===== config.mk =====
export PLATFORM = asap7
export DESIGN_NAME = wb_port_arbiter
export DESIGN_NICKNAME = d
export VERILOG_FILES = /design/src/rtl/core_pkg.sv /design/src/rtl/wb_llu_fifo.sv /design/src/rtl/wb_port_arbiter.sv
export SDC_FILE = /design/constraint.sdc
export NUM_CORES = 1
export LEC_CHECK = 0
export BUFFER_PORTS_ARGS = -buffer_cell BUFx2_ASAP7_75t_R
export CORE_MARGIN = 1.5
export CORE_UTILIZATION = 32
export CORNER = WC
export DETAILED_ROUTE_END_ITERATION = 10
export HOLD_SLACK_MARGIN = 3.0
export PLACE_DENSITY_LB_ADDON = 0.08
export SLEW_MARGIN = 0
export SYNTH_ARGS = -nofsm -noshare
export SYNTH_HDL_FRONTEND = slang
export SYNTH_SLANG_ARGS = --single-unit

===== constraint.sdc =====
# times in ps, capacitances in fF
create_clock -name clk -period 880 [get_ports clk]
set_clock_uncertainty 5 [all_clocks]
set_input_delay 88 -clock clk [delete_from_list [all_inputs] [get_ports clk]]
set_output_delay 88 -clock clk [all_outputs]
set_load 1 [all_outputs]

===== src/rtl/core_pkg.sv =====
// Shared core types for the writeback port arbiter.
// Register/data widths, write-port source tag, LLU FIFO entry.
package core_pkg;

  localparam int DATA_WIDTH     = 32;
  localparam int REG_ADDR_WIDTH = 5;

  typedef enum logic [1:0] {
    SRC_NONE = 2'd0,
    SRC_PIPE = 2'd1,
    SRC_LLU  = 2'd2
  } rf_src_e;

  typedef struct packed {
    logic [REG_ADDR_WIDTH-1:0] rd;
    logic [DATA_WIDTH-1:0]     data;
  } llu_entry_t;

endpackage


===== src/rtl/wb_llu_fifo.sv =====
// LLU result FIFO; DEPTH entries (power of two, >=2).
// Ports: push_i/din_i, pop_i/head_o, full_o, empty_o, count_o,
// entries_o/valid_o expose all slots for hazard compare.
module wb_llu_fifo
  import core_pkg::*;
#(
  parameter int DEPTH = 4,
  localparam int PW   = $clog2(DEPTH)
) (
  input  logic                   clk,
  input  logic                   rst_n,
  input  logic                   push_i,
  input  llu_entry_t             din_i,
  input  logic                   pop_i,
  output llu_entry_t             head_o,
  output logic                   full_o,
  output logic                   empty_o,
  output logic [PW:0]            count_o,
  output llu_entry_t [DEPTH-1:0] entries_o,
  output logic [DEPTH-1:0]       valid_o
);

  llu_entry_t [DEPTH-1:0] mem_q;
  logic [PW-1:0]          wr_q, rd_q;
  logic [PW:0]            cnt_q, cnt_d;
  logic                   do_push, do_pop;

  assign full_o    = (cnt_q == (PW+1)'(DEPTH));
  assign empty_o   = (cnt_q == '0);
  assign count_o   = cnt_q;
  assign head_o    = mem_q[rd_q];
  assign entries_o = mem_q;

  assign do_push = push_i && !full_o;
  assign do_pop  = pop_i && !empty_o;

  always_comb begin
    cnt_d = cnt_q;
    case ({do_push, do_pop})
      2'b10:   cnt_d = cnt_q + 1'b1;
      2'b01:   cnt_d = cnt_q - 1'b1;
      default: cnt_d = cnt_q;
    endcase
  end

  // Slot i is live when its distance from the read pointer
  // is below the occupancy.
  for (genvar i = 0; i < DEPTH; i++) begin : g_valid
    logic [PW-1:0] off;
    assign off        = PW'(i) - rd_q;
    assign valid_o[i] = ({1'b0, off} < cnt_q);
  end

  always_ff @(posedge clk or negedge rst_n) begin
    if (!rst_n) begin
      mem_q <= '0;
      wr_q  <= '0;
      rd_q  <= '0;
      cnt_q <= '0;
    end else begin
      if (do_push) begin
        mem_q[wr_q] <= din_i;
        wr_q        <= wr_q + 1'b1;
      end
      if (do_pop) rd_q <= rd_q + 1'b1;
      cnt_q <= cnt_d;
    end
  end

endmodule


===== src/rtl/wb_port_arbiter.sv =====
// Register-file write port arbiter: pipe WB wins, LLU results queue.
// Ports: pipe_*_i, llu_*_i/llu_ready_o, query_*_i/hazard_o, rf_*_o,
// stall_req_o. Optional macro WBARB_BYPASS_EN: 0-cycle LLU bypass.
module wb_port_arbiter
  import core_pkg::*;
#(
  parameter int DEPTH        = 4,
  parameter int STARVE_LIMIT = 8
) (
  input  logic                      clk,
  input  logic                      rst_n,
  input  logic                      pipe_we_i,
  input  logic [REG_ADDR_WIDTH-1:0] pipe_rd_i,
  input  logic [DATA_WIDTH-1:0]     pipe_data_i,
  input  logic                      llu_valid_i,
  input  logic [REG_ADDR_WIDTH-1:0] llu_rd_i,
  input  logic [DATA_WIDTH-1:0]     llu_data_i,
  output logic                      llu_ready_o,
  input  logic [REG_ADDR_WIDTH-1:0] query_rs1_i,
  input  logic [REG_ADDR_WIDTH-1:0] query_rs2_i,
  input  logic [REG_ADDR_WIDTH-1:0] query_rd_i,
  output logic                      hazard_o,
  output logic                      rf_we_o,
  output logic [REG_ADDR_WIDTH-1:0] rf_waddr_o,
  output logic [DATA_WIDTH-1:0]     rf_wdata_o,
  output rf_src_e                   rf_src_o,
  output logic                      stall_req_o
);

  localparam int PW = $clog2(DEPTH);
  localparam int CW = $clog2(STARVE_LIMIT + 1);

  llu_entry_t             head, din;
  llu_entry_t [DEPTH-1:0] ents;
  logic [DEPTH-1:0]       vld;
  logic [PW:0]            fcnt;
  logic                   full, empty;
  logic                   pipe_act, push, pop, byp;
  logic [CW-1:0]          starve_q, starve_d;
  logic                   stall_q, stall_d;

  assign pipe_act    = pipe_we_i && (pipe_rd_i != '0);
  assign llu_ready_o = !full;
  assign pop         = !pipe_act && !empty;

`ifdef WBARB_BYPASS_EN
  assign byp = empty && !pipe_act && llu_valid_i
            && llu_ready_o && (llu_rd_i != '0);
`else
  assign byp = 1'b0;
`endif

  // rd==x0 results are acknowledged but dropped here.
  assign push = llu_valid_i && llu_ready_o
             && (llu_rd_i != '0) && !byp;
  assign din  = '{rd: llu_rd_i, data: llu_data_i};

  wb_llu_fifo #(.DEPTH(DEPTH)) u_fifo (
    .clk      (clk),
    .rst_n    (rst_n),
    .push_i   (push),
    .din_i    (din),
    .pop_i    (pop),
    .head_o   (head),
    .full_o   (full),
    .empty_o  (empty),
    .count_o  (fcnt),
    .entries_o(ents),
    .valid_o  (vld)
  );

  always_comb begin
    rf_we_o    = 1'b0;
    rf_waddr_o = '0;
    rf_wdata_o = '0;
    rf_src_o   = SRC_NONE;
    if (pipe_act) begin
      rf_we_o    = 1'b1;
      rf_waddr_o = pipe_rd_i;
      rf_wdata_o = pipe_data_i;
      rf_src_o   = SRC_PIPE;
    end else if (!empty) begin
      rf_we_o    = 1'b1;
      rf_waddr_o = head.rd;
      rf_wdata_o = head.data;
      rf_src_o   = SRC_LLU;
    end else if (byp) begin
      rf_we_o    = 1'b1;
      rf_waddr_o = llu_rd_i;
      rf_wdata_o = llu_data_i;
      rf_src_o   = SRC_LLU;
    end
  end

  // The head being popped this cycle is still a valid slot.
  always_comb begin
    hazard_o = 1'b0;
    for (int i = 0; i < DEPTH; i++) begin
      if (vld[i] && (
          (query_rs1_i != '0 && ents[i].rd == query_rs1_i) ||
          (query_rs2_i != '0 && ents[i].rd == query_rs2_i) ||
          (query_rd_i  != '0 && ents[i].rd == query_rd_i)))
        hazard_o = 1'b1;
    end
  end

  always_comb begin
    starve_d = starve_q;
    if (pop || fcnt == '0) starve_d = '0;
    else if (starve_q != CW'(STARVE_LIMIT))
      starve_d = starve_q + 1'b1;
  end

  always_comb begin
    stall_d = stall_q;
    if (pop) stall_d = 1'b0;
    else if (starve_q == CW'(STARVE_LIMIT)) stall_d = 1'b1;
  end

  assign stall_req_o = stall_q;

  always_ff @(posedge clk or negedge rst_n) begin
    if (!rst_n) begin
      starve_q <= '0;
      stall_q  <= 1'b0;
    end else begin
      starve_q <= starve_d;
      stall_q  <= stall_d;
    end
  end

endmodule


Word level (Yosys, flattened, before mapping)

Cells that the tools add are included.

Word-level logic and storage cells: 112
Output and inout port bits: 43
Register bits after elaboration: 160
Bits of input ports: 93

Muxes and demuxes: 22
$lt $le $gt $ge: 7
Equality and inequality tests: 17
Reduce and logical (&&, ||, !) cells: 44
Add/sub/neg operators: 9

Operators with widths:

| cell                                                                          | number |
|---|---|
| 148-bit bitwise mux                                                           | 1 |
| 37-bit binary-select mux with 2-bit select                                    | 1 |
| 37-bit demux with 2-bit select                                                | 1 |
| 37-bit two-way mux                                                            | 2 |
| 32-bit two-way mux                                                            | 2 |
| 5-bit equality test                                                           | 12 |
| 5-bit nonzero test                                                            | 5 |
| 1-bit logical AND                                                             | 23 |
| 2-bit by 3-bit less-than comparator with 1-bit output                         | 4 |
| 5-bit two-way mux                                                             | 2 |
| 1-bit logical OR                                                              | 9 |
| 1-bit two-way mux                                                             | 8 |
| 4-bit two-way mux                                                             | 2 |
| 2-bit by 3-bit less-than comparator with 1-bit output (second input constant) | 2 |
| 3-bit one-hot mux with 2 select lines                                         | 1 |
| 2-bit nonzero test                                                            | 3 |
| 2-bit by 1-bit adder with 2-bit output (second input constant)                | 2 |
| 4-bit by 1-bit adder with 4-bit output (second input constant)                | 1 |
| 4-bit equality test (second input constant)                                   | 1 |
| 2-bit two-way mux                                                             | 2 |
| 4-bit != test (second input constant)                                         | 1 |
| 1-bit by 2-bit subtractor with 2-bit output (first input constant)            | 2 |
| 2-bit subtractor (first input constant)                                       | 2 |
| 3-bit by 1-bit adder with 3-bit output (second input constant)                | 1 |
| other kinds (7)                                                               | 9 |

Depth between registers and ports, before layout

Gate-level depths: netlist of run 1.

Depth after elaboration: 9
Mapped depth: 9
Gate-level depth less buffers: 7

Cells and area by module

A second synthesis of run 1 with hierarchy kept.

Cells, all modules: 1,111
Area, all modules: 146.412 sq um

Modules (own cells, without submodules):

| module          | times used | cells an instance | area an instance (sq um) | sequential area each (sq um) |
|---|---|---|---|---|
| wb_llu_fifo     | 1          | 901               | 121.408                  | 58.757 |
| wb_port_arbiter | 1          | 210               | 25.005                   | 1.895 |

Least setup slack after synthesis of run 1

Ideal clock, no wire load.

Path type: flip-flop to output port
Start point: register u_fifo.rd_q[1]
End point: output port rf_wdata_o[25]
Path slack: 383.0 ps
Data required time: 787.0 ps
Cell stages (with the launch flop): 7
Arrival time: 404.0 ps
Path buffers: 2
Cells stage by stage: DFFASRHQNx1 INVx1 BUFx2 BUFx2 OAI21x1 AO21x1 AO22x1

Word-level cells in the longest chain between the ends: 4

Ends and longest elaborated chain:

| what                                       | RTL line              | text |
|---|---|---|
| start, declared                            | wb_llu_fifo.sv:24     | `logic [PW-1:0] wr_q, rd_q;` |
| start signal, assigned                     | wb_llu_fifo.sv:65     | `if (do_pop) rd_q <= rd_q + 1'b1;` |
| 37-bit binary-select mux with 2-bit select | wb_llu_fifo.sv:31     | `assign head_o = mem_q[rd_q];` |
| 37-bit two-way mux (not written as such)   | wb_llu_fifo.sv:31     |  |
| 32-bit two-way mux                         | wb_port_arbiter.sv:82 | `end else if (!empty) begin` |
| 32-bit two-way mux                         | wb_port_arbiter.sv:77 | `if (pipe_act) begin` |
| end, declared                              | wb_port_arbiter.sv:25 | `output logic [DATA_WIDTH-1:0] rf_wdata_o,` |

No other way between the ends. The select of a mux whose other input is x is not followed.

Final worst setup path of run 1

Start point: register u_fifo.rd_q[1]
End point: output port rf_wdata_o[1]

The elaborated chain is that of the path after synthesis.

==> results of run 1 <==
## kinds of logic after synthesis
logic type	Yosys count
xor gates and xnor gates	69
adders and majority gates	2
AOI/OAI and AO/OA	312
and+or+nand+nor	283
other	1
buffers and inverters	123
DFF	160
## worst max-delay path by stage
| stage | startpoint | end | slack, ps | cells past startpoint |
|---|---|---|---|---|
| floorplan | u_fifo.rd_q[1] | rf_wdata_o[25] | 383 | 6 |
| global placement | u_fifo.count_o[0] | u_fifo.entries_o[114] | 275 | 6 |
| detailed placement | u_fifo.count_o[0] | u_fifo.entries_o[114] | 268 | 6 |
| CTS | u_fifo.rd_q[1] | rf_wdata_o[3] | 147 | 6 |
| global route | u_fifo.rd_q[1] | rf_wdata_o[1] | 119 | 6 |
| finish | u_fifo.rd_q[1] | rf_wdata_o[1] | 165 | 6 |
## synthesized netlist by cell type (all sizes together)
cell / instances / area (sq um)
AO21: 188 / 16.78
DFFASRHQN: 160 / 60.65
NOR2: 154 / 13.53
BUF: 73 / 7.742
XNOR2: 67 / 10.75
INV: 50 / 2.202
OR2: 40 / 3.499
NAND2: 39 / 3.412
OA211: 38 / 4.432
OAI21: 38 / 4.432
AO22: 35 / 4.593
OR4: 17 / 1.735
OR3: 15 / 1.312
AND3: 8 / 0.6998
AO32: 6 / 0.6998
AND2: 5 / 0.6124
AND4: 3 / 0.3062
AO221: 3 / 0.4520
OA21: 3 / 0.3062
MAJ: 2 / 0.2624
XOR2: 2 / 0.3208
AOI221: 1 / 0.2041
NOR3: 1 / 0.1604
OR5: 1 / 0.1166
TIEHI: 1 / 0.04374
## flip-flops by register name, indices dropped and copies added (netlist names)
name and flops:
stall_req_o 1, starve_q 4, u_fifo.count_o 3, u_fifo.entries_o 148, u_fifo.rd_q 2, u_fifo.wr_q 2
## power by group through the flow
stage	sequential (mW)	clock (mW)	combinational, mW
2_1_floorplan	0.359	0	0.476
3_3_place_gp	0.377	0	0.529
3_5_place_dp	0.376	0	0.531
4_1_cts	0.373	0.147	0.536
5_1_grt	0.379	0.152	0.565
6_report	0.372	0.142	0.530
## what timing repair did
item / CTS / global route
setup buffers: 0 / 0
hold buffers: 42 / 27
hold endpoints to repair: 182 / 70
## worst max-delay path: cells and delay by family (launching register included)
kind	cells	cell delay (ps)
DFF	1	111
AOI/OAI and AO/OA	3	104
buffers and inverters	3	256
## routing by layer
layer | up-vias | track usage
M1 | 3692 | -
M2 | 5511 | 0.1780
M3 | 362 | 0.1378
M4 | 94 | 0.02162
M5 | 0 | 0.02348
M6 | 0 | 0
M7 | - | 0
## metrics by stage
step                hold WS [ps]  total power [mW]  cells  setup slack [ps]  instance area [sq um]
floorplan                  54.75            0.8353   1109             383.0                  146.2
global placement           92.05            0.9058   1335             275.2                  154.0
detailed placement         91.37            0.9067   1335             268.4                  154.0
CTS                        3.010             1.055   1408             146.9                  162.1
global route               3.163             1.096   1435             119.5                  164.0
finish                     16.48             1.045   1435             164.6                  164.0
## final cells by class
type / instances / area, sq um / area share
tap: 152 / 4.432 / 0.02702
clock inverter: 8 / 0.8894 / 0.005422
sequential: 160 / 60.65 / 0.3697
timing repair buffer: 216 / 16.18 / 0.09866
tie: 160 / 6.998 / 0.04266
inverter: 50 / 2.260 / 0.01378
clock buffer: 23 / 4.010 / 0.02444
multi-input combinational: 666 / 68.61 / 0.4183
==> impl_metrics.yaml, run 1 <==
run_status:
  status: "completed"
synthesis:
  syn-mean-instance-area_sq_um: 0.1466
  synth_compound_area_frac: 0.2291
  synth_comb_area_leader: "compound AO/OA/AOI/OAI gates"
  synth_cell_type_count: 34
  synth-simple-area-share: 0.1823
  synthCells: 950
  yosysSeqAreaShare: 0.4356
  synth_xor_area_frac: 0.07947
  synthAdderAreaFrac: 0.001885
  yosysWarnings: 1
  synth_area_sq_um: 139.3
  synth-seq-cells: 160
job:
  cap_viol_max_count: 0
placed_design:
  gp_congestion: 0.5466
  portBuffers: 135
  dp_hpwl_um: 2124
clock_network:
  insertion_delay_ps: 134
  cts_root_buf: "BUFx4"
  cts-htree-levels: 4
  clock-sinks: 160
  clk_pin_slew_ps: 25
  clk_path_buf_depth: 2
  numCtsBuffers: 17
  tritoncts: "built"
finish:
  final_common_cell: "BUFx2"
  antenna_cells: 0
  layout_common_cells: "BUFx2 (210), AO21x1 (165), DFFASRHQNx1 (160), TIEHIx1 (160), NOR2x1 (153)"
  area_growth_syn_to_layout_pct: 17.80
  num-fill-cells: 2182
  layout-drive-gt1-share: 0.3375
  nNetsFinal: 1364
  fin_util: 0.3835
setup_path:
  reg2reg_from: "u_fifo.count_o[0]"
  path_max_fanout: 32
  setup.worst_path.end_class: "output pin"
  cpPeakStageDelay_ps: 121
  critPathKind: "reg2out"
  rrSetupSlack_ps: 260
  cp_slowest_cell: "BUFx2"
  crit_chain: "INVx3 > BUFx2 > OAI21x1 > AO21x1 > AO22x1 > BUFx2"
  critPathMostFrequentCell: "BUFx2"
  worst_ep_arrival_time_ps: 622
  critPathLaunchType: "flip-flop"
  cp.required_ps: 787
  reg2reg_to: "u_fifo.entries_o[115]"
  ff2ff_path_depth: 6
power_and_ir_drop:
  p_per_area_nw_per_um2: 6368
  netSwitchingFraction: 0.3646
  ir_drop_v: 0.002407
  seqPwrFrac: 0.356
  p_leak_nw: 1439
  combPwrFrac: 0.508
  p_int_mw: 0.6623
  clkPwrFrac: 0.136
  p_sw_mw: 0.3809
die:
  die_x_um: 23.86
  start_util: 0.3256
  row_count: 76
  core_sq_um: 427.7
  dieArea_sq_um: 569.3
  io_pins: 136
  die-height_um: 23.86
timing:
  slew_violations: 0
  worst_slew_pin_slew_ps: 258.9
  finalSetupTns_ps: 0
  grt_setup_unrepaired: "no"
  fin_crit_ps: 715.4
  fmaxAchievable_mhz: 1398
  period_share: 0.8129
  relSlewSlack: 0.1911
  hold_violations: 0
  finalSetupViolations: 0
detailed_routing:
  wl_m4_um: 188
  top_layer_used: "M5"
  dr.pass1.iters: 4
  drt-m2-wl_um: 1536
  drcViolationCount: 0
  ant_nets: 0
  drtIter0Drc: 195
  dr_total_vias: 9659
  wl_per_cell_um: 2.397
  vias_per_cell: 6.731
  dr_wl_m3_um: 1594
  drt_wl_total_um: 3439
global_route:
  grt_overflow_total: 0
  grt_util_all_layers: 0.07338
  grt_max_degree: 114
  grt_pass1_wl_um: 5091
  grt_pass1_vias: 8809
min_path:
  min_path_type: "in2async"
Power figures use the tool's default switching activity.
==> run 2: changes to the inputs <==
- clock period: 880 -> 670 ps (I/O delays scaled with it)
==> run 2 against run 1 <==
Against the previous run: register-to-register slack got worse by 140 ps; first-iteration DRC count rose by 36%; core utilization rose by 0.57 points; non-clock buffer count rose by 24; combinational power rose by 33%; worst setup slack got worse by 140 ps; clock-buffer cell count rose by 2; sequential cell count did not move; final cell count rose by 1.6%; global-route usage barely moved; largest power group unchanged.
==> impl_metrics.yaml, run 2 (synthesis results as in run 1) <==
setup_path:
  setup.worst_path.end_class: "output pin"
  cpPeakStageDelay_ps: 108
  cp_slowest_cell: "DFFASRHQNx1"
  cpLargestDelayFamily: "buffers and inverters"
  worst_ep_arrival_time_ps: 571
  critPathKind: "reg2out"
  crit_buf_inv: 2
  path_max_fanout: 61
  cp.required_ps: 598
  crit_chain: "BUFx5 > OR2x2 > OAI21x1 > AO21x1 > AO22x1 > BUFx2"
  critPathLaunchType: "flip-flop"
power_and_ir_drop:
  p_sw_mw: 0.5010
  p_leak_nw: 1486
  seqPwrFrac: 0.349
  netSwitchingFraction: 0.3599
  clkPwrFrac: 0.145
  p_int_mw: 0.8895
  combPwrFrac: 0.505
  p_total_mw: 1.392
  p_per_area_nw_per_um2: 8361
  ir_drop_v: 0.002637
detailed_routing:
  drcViolationCount: 0
  wl_per_cell_um: 2.342
  dr_total_vias: 9737
  vias_per_cell: 6.678
  drt_wl_total_um: 3414
  ant_nets: 0
  dr.pass1.iters: 3
  drtIter0Drc: 265
placed_design:
  dp_slack_ps: 107.6
  portBuffers: 135
  place_inst: 1342
  gp_congestion: 0.5372
  dp_hpwl_um: 2190
clock_network:
  cts-htree-levels: 4
  clock-sinks: 160
  postCtsSetupBuffers: 0
  clk_pin_slew_ps: 25
  tritoncts: "built"
  insertion_delay_ps: 131
  cts_root_buf: "BUFx4"
  clk_path_buf_depth: 2
  numCtsBuffers: 17
job:
  cap_viol_max_count: 0
timing:
  period_share: 0.9595
  fmaxAchievable_mhz: 1556
  finalSetupViolations: 0
  slew_violations: 0
  setup_slack_ps: 27.15
  worst_slew_pin_slew_ps: 229.8
  grt_setup_unrepaired: "yes"
  relSlewSlack: 0.2820
  fin_crit_ps: 642.9
  hold_violations: 0
finish:
  largest_register_ffs: 148
  antenna_cells: 0
  final_common_cell: "BUFx2"
  nNetsFinal: 1388
  fin_cells: 1458
  layout_common_cells: "BUFx2 (226), AO21x1 (165), DFFASRHQNx1 (160), TIEHIx1 (160), NOR2x1 (153)"
  area_growth_syn_to_layout_pct: 19.56
  layout-drive-gt1-share: 0.3492
  num-fill-cells: 2197
die:
  die-height_um: 23.86
  io_pins: 136
  dieArea_sq_um: 569.3
  core_sq_um: 427.7
  die_x_um: 23.86
  start_util: 0.3256
  row_count: 76
global_route:
  grt_pass1_wl_um: 5145
  grt_pass1_vias: 9106
  grt_util_all_layers: 0.07375
  grt_overflow_total: 0
  grt_max_degree: 73
min_path:
  min_path_type: "in2reg"
run_status:
  status: "completed"
[run 2: layout make-up]
type                            count  area, sq um  area share
Clock buffer                       25        4.709     0.02829
Clock inverter                      5       0.6853    0.004116
Inverter                           50        2.289     0.01375
Multi-Input combinational cell    666        68.61      0.4121
Sequential cell                   160        60.65      0.3643
Tap cell                          152        4.432     0.02662
Tie cell                          160        6.998     0.04204
Timing Repair Buffer              240        18.11      0.1088
[run 2: power groups by stage]
stage	clock network (mW)	registers, mW	logic [mW]
after CTS	0.208	0.487	0.712
final	0.203	0.486	0.704
after global placement	0	0.492	0.700
after floorplan	0	0.472	0.625
after global routing	0.216	0.495	0.749
after detailed placement	0	0.490	0.703
[run 2: worst min-delay path, stage by stage]
cell and delay [ps]:
BUFx2 23, BUFx2 26, BUFx2 32, AO21x1 33
[run 2: what timing repair did]
action | 4_1_cts | 5_1_grt
hold buffers | 78 | 8
hold endpoints to repair | 189 | 26
endpoints found under the setup margin | 1 | 36
[run 2: path summary, 6_finish.rpt]
kind	from	to	slack, ps	depth (start not counted)
max	u_fifo.rd_q[1]	rf_wdata_o[18]	27	6
min	llu_data_i[9]	u_fifo.entries_o[83]	18	4
max reg2reg	u_fifo.count_o[2]	u_fifo.entries_o[38]	123	7
min reg2reg	u_fifo.entries_o[55]	u_fifo.entries_o[55]	102	2
max in group asynchronous	rst_n	u_fifo.entries_o[116]	520	5
min in group asynchronous	rst_n	u_fifo.entries_o[143]	30	5
[run 2: per-stage QoR]
| stage | instance area, sq um | utilization | TNS [ps] | hold slack (ps) |
|---|---|---|---|---|
| after floorplan | 146.2 | - | 0 | 33.75 |
| after CTS | 165.8 | 0.3877 | 0 | 4.855 |
| after detailed placement | 154.7 | 0.3616 | 0 | 78.67 |
| after global placement | 154.7 | 0.3616 | 0 | 77.00 |
| final | 166.5 | 0.3892 | 0 | 17.55 |
| after global routing | 166.5 | 0.3892 | -8.106 | 3.445 |
[run 2: metal layers]
layer / up-vias / wire length, um / GRT usage
M1: 3739 / - / -
M2: 5532 / 1524 / 0.1766
M3: 374 / 1577 / 0.1408
M4: 92 / 198 / 0.02285
M5: 0 / 114 / 0.02186
M6: 0 / 0 / 0
M7: - / 0 / 0
==> run 3: changes to the inputs <==
- PLACE_DENSITY_LB_ADDON: 0.08 -> 0.3
==> run 3 against run 2 <==
Against the previous run: via count up 1.4%; first-iteration DRC count decreased by 26%; global-route usage is 0.48 points lower; critical path depth stayed put; largest power group unchanged; final cell count shrank 0.41%; combinational power about the same; clock power is essentially flat; sequential share of layout area is 0.080 points higher; critical path type unchanged; sequential cell count stayed put; cell area decreased by 0.22%; critical endpoint is now rf_wdata_o[15]; worst hold slack got worse by 8.5 ps; total power barely moved.
==> impl_metrics.yaml, run 3 (synthesis results as in run 1) <==
run_status:
  status: "completed"
setup_path:
  cp.required_ps: 598
  critPathKind: "reg2out"
  worst_ep_arrival_time_ps: 561
  critPathLaunchType: "flip-flop"
  path_max_fanout: 70
  crit_chain: "BUFx6f > OR2x2 > OAI21x1 > AO21x1 > AO22x1 > BUFx2"
  cpPeakStageDelay_ps: 108
  cpLargestDelayFamily: "flip-flops"
  cp_slowest_cell: "DFFASRHQNx1"
  crit_buf_inv: 2
  setup.worst_path.end_class: "output pin"
  rrSetupSlack_ps: 139
min_path:
  min_path_type: "in2reg"
timing:
  setup_slack_ps: 37.15
  finalSetupTns_ps: 0
  slew_violations: 0
  fin_crit_ps: 632.9
  relSlewSlack: 0.3502
  finalSetupViolations: 0
  grt_setup_unrepaired: "no"
  worst_slew_pin_slew_ps: 208.0
  hold_slack_ps: 9.036
  fmaxAchievable_mhz: 1580
  period_share: 0.9446
  hold_violations: 0
global_route:
  grt_pass1_wl_um: 4982
  grt_util_all_layers: 0.06892
  grt_max_degree: 77
  grt_pass1_vias: 9060
  grt_overflow_total: 0
clock_network:
  insertion_delay_ps: 132
  clk_path_buf_depth: 2
  numCtsBuffers: 17
  clock-sinks: 160
  cts_root_buf: "BUFx4"
  clk_pin_slew_ps: 24
  tritoncts: "built"
  cts-htree-levels: 4
die:
  core_sq_um: 427.7
  row_count: 76
  die-height_um: 23.86
  die_x_um: 23.86
  dieArea_sq_um: 569.3
  start_util: 0.3256
  io_pins: 136
power_and_ir_drop:
  p_leak_nw: 1489
  ir_drop_v: 0.003010
  p_per_area_nw_per_um2: 8386
detailed_routing:
  wl_per_cell_um: 2.233
  dr.pass1.iters: 4
  drtIter0Drc: 196
  vias_per_cell: 6.797
  ant_nets: 0
  dr_total_vias: 9869
  drt_wl_total_um: 3242
  drcViolationCount: 0
finish:
  area_growth_syn_to_layout_pct: 19.30
  multi_input_area_sq_um: 68.61
  antenna_cells: 0
  layout_common_cells: "BUFx2 (220), AO21x1 (165), DFFASRHQNx1 (160), TIEHIx1 (160), NOR2x1 (153)"
  fin_util: 0.3884
  largest_register_ffs: 148
  layout-drive-gt1-share: 0.3462
  regArea_sq_um: 60.65
  num-fill-cells: 2153
  final_common_cell: "BUFx2"
  fin_area_sq_um: 166.1
  nNetsFinal: 1381
placed_design:
  placed_area_sq_um: 155.0
  gp_congestion: 0.5603
  dp_hpwl_um: 2171
  portBuffers: 135
  dp_slack_ps: 140.5
job:
  cap_viol_max_count: 0
run 3: power breakdown:
| part | internal [mW] | total (mW) | switching, mW |
|---|---|---|---|
| combinational | 0.395 | 0.704 | 0.308 |
| clock | 0.122 | 0.202 | 0.0799 |
| sequential | 0.379 | 0.487 | 0.108 |
run 3: final cells by class:
cell class              count  area share
well taps                 152     0.02668
multi-input cells         666      0.4130
inverters                  50     0.01360
tie cells                 160     0.04213
clock inverters             2   0.0009654
clock buffers              29     0.03098
repair buffers            233      0.1075
flip-flops and latches    160      0.3651
run 3: path summary, 6_finish.rpt:
path | start | endpoint | cells past startpoint
setup reg to reg | u_fifo.count_o[2] | u_fifo.entries_o[121] | 6
setup / recovery | u_fifo.rd_q[1] | rf_wdata_o[15] | 6
hold / removal | llu_rd_i[4] | u_fifo.entries_o[36] | 3
hold reg to reg | stall_req_o | stall_req_o | 2
min in group asynchronous | rst_n | u_fifo.entries_o[6] | 4
max in group asynchronous | rst_n | u_fifo.entries_o[102] | 4
run 3: what timing repair did:
action	CTS	global route
endpoints found under the setup margin	0	7
hold buffers	74	4
hold endpoints to repair	223	10
setup buffers	0	0
run 3: tightest hold or removal path, stage by stage:
cell and delay [ps]:
BUFx2 23, BUFx2 38, AO21x1 36
run 3: per-layer routing:
layer  track usage  wire length [um]  vias up
M7               0                 0        -
M6               0                 0        0
M5         0.02391               144        0
M4         0.01528               209      100
M3          0.1320              1511      470
M2          0.1671              1377     5573
M1               -                 -     3726
run 3: stage by stage:
stage,cells,power (mW)
after floorplan,1109,1.097
after global placement,1343,1.185
after detailed placement,1343,1.189
after CTS,1448,1.401
after global routing,1452,1.453
final,1452,1.393
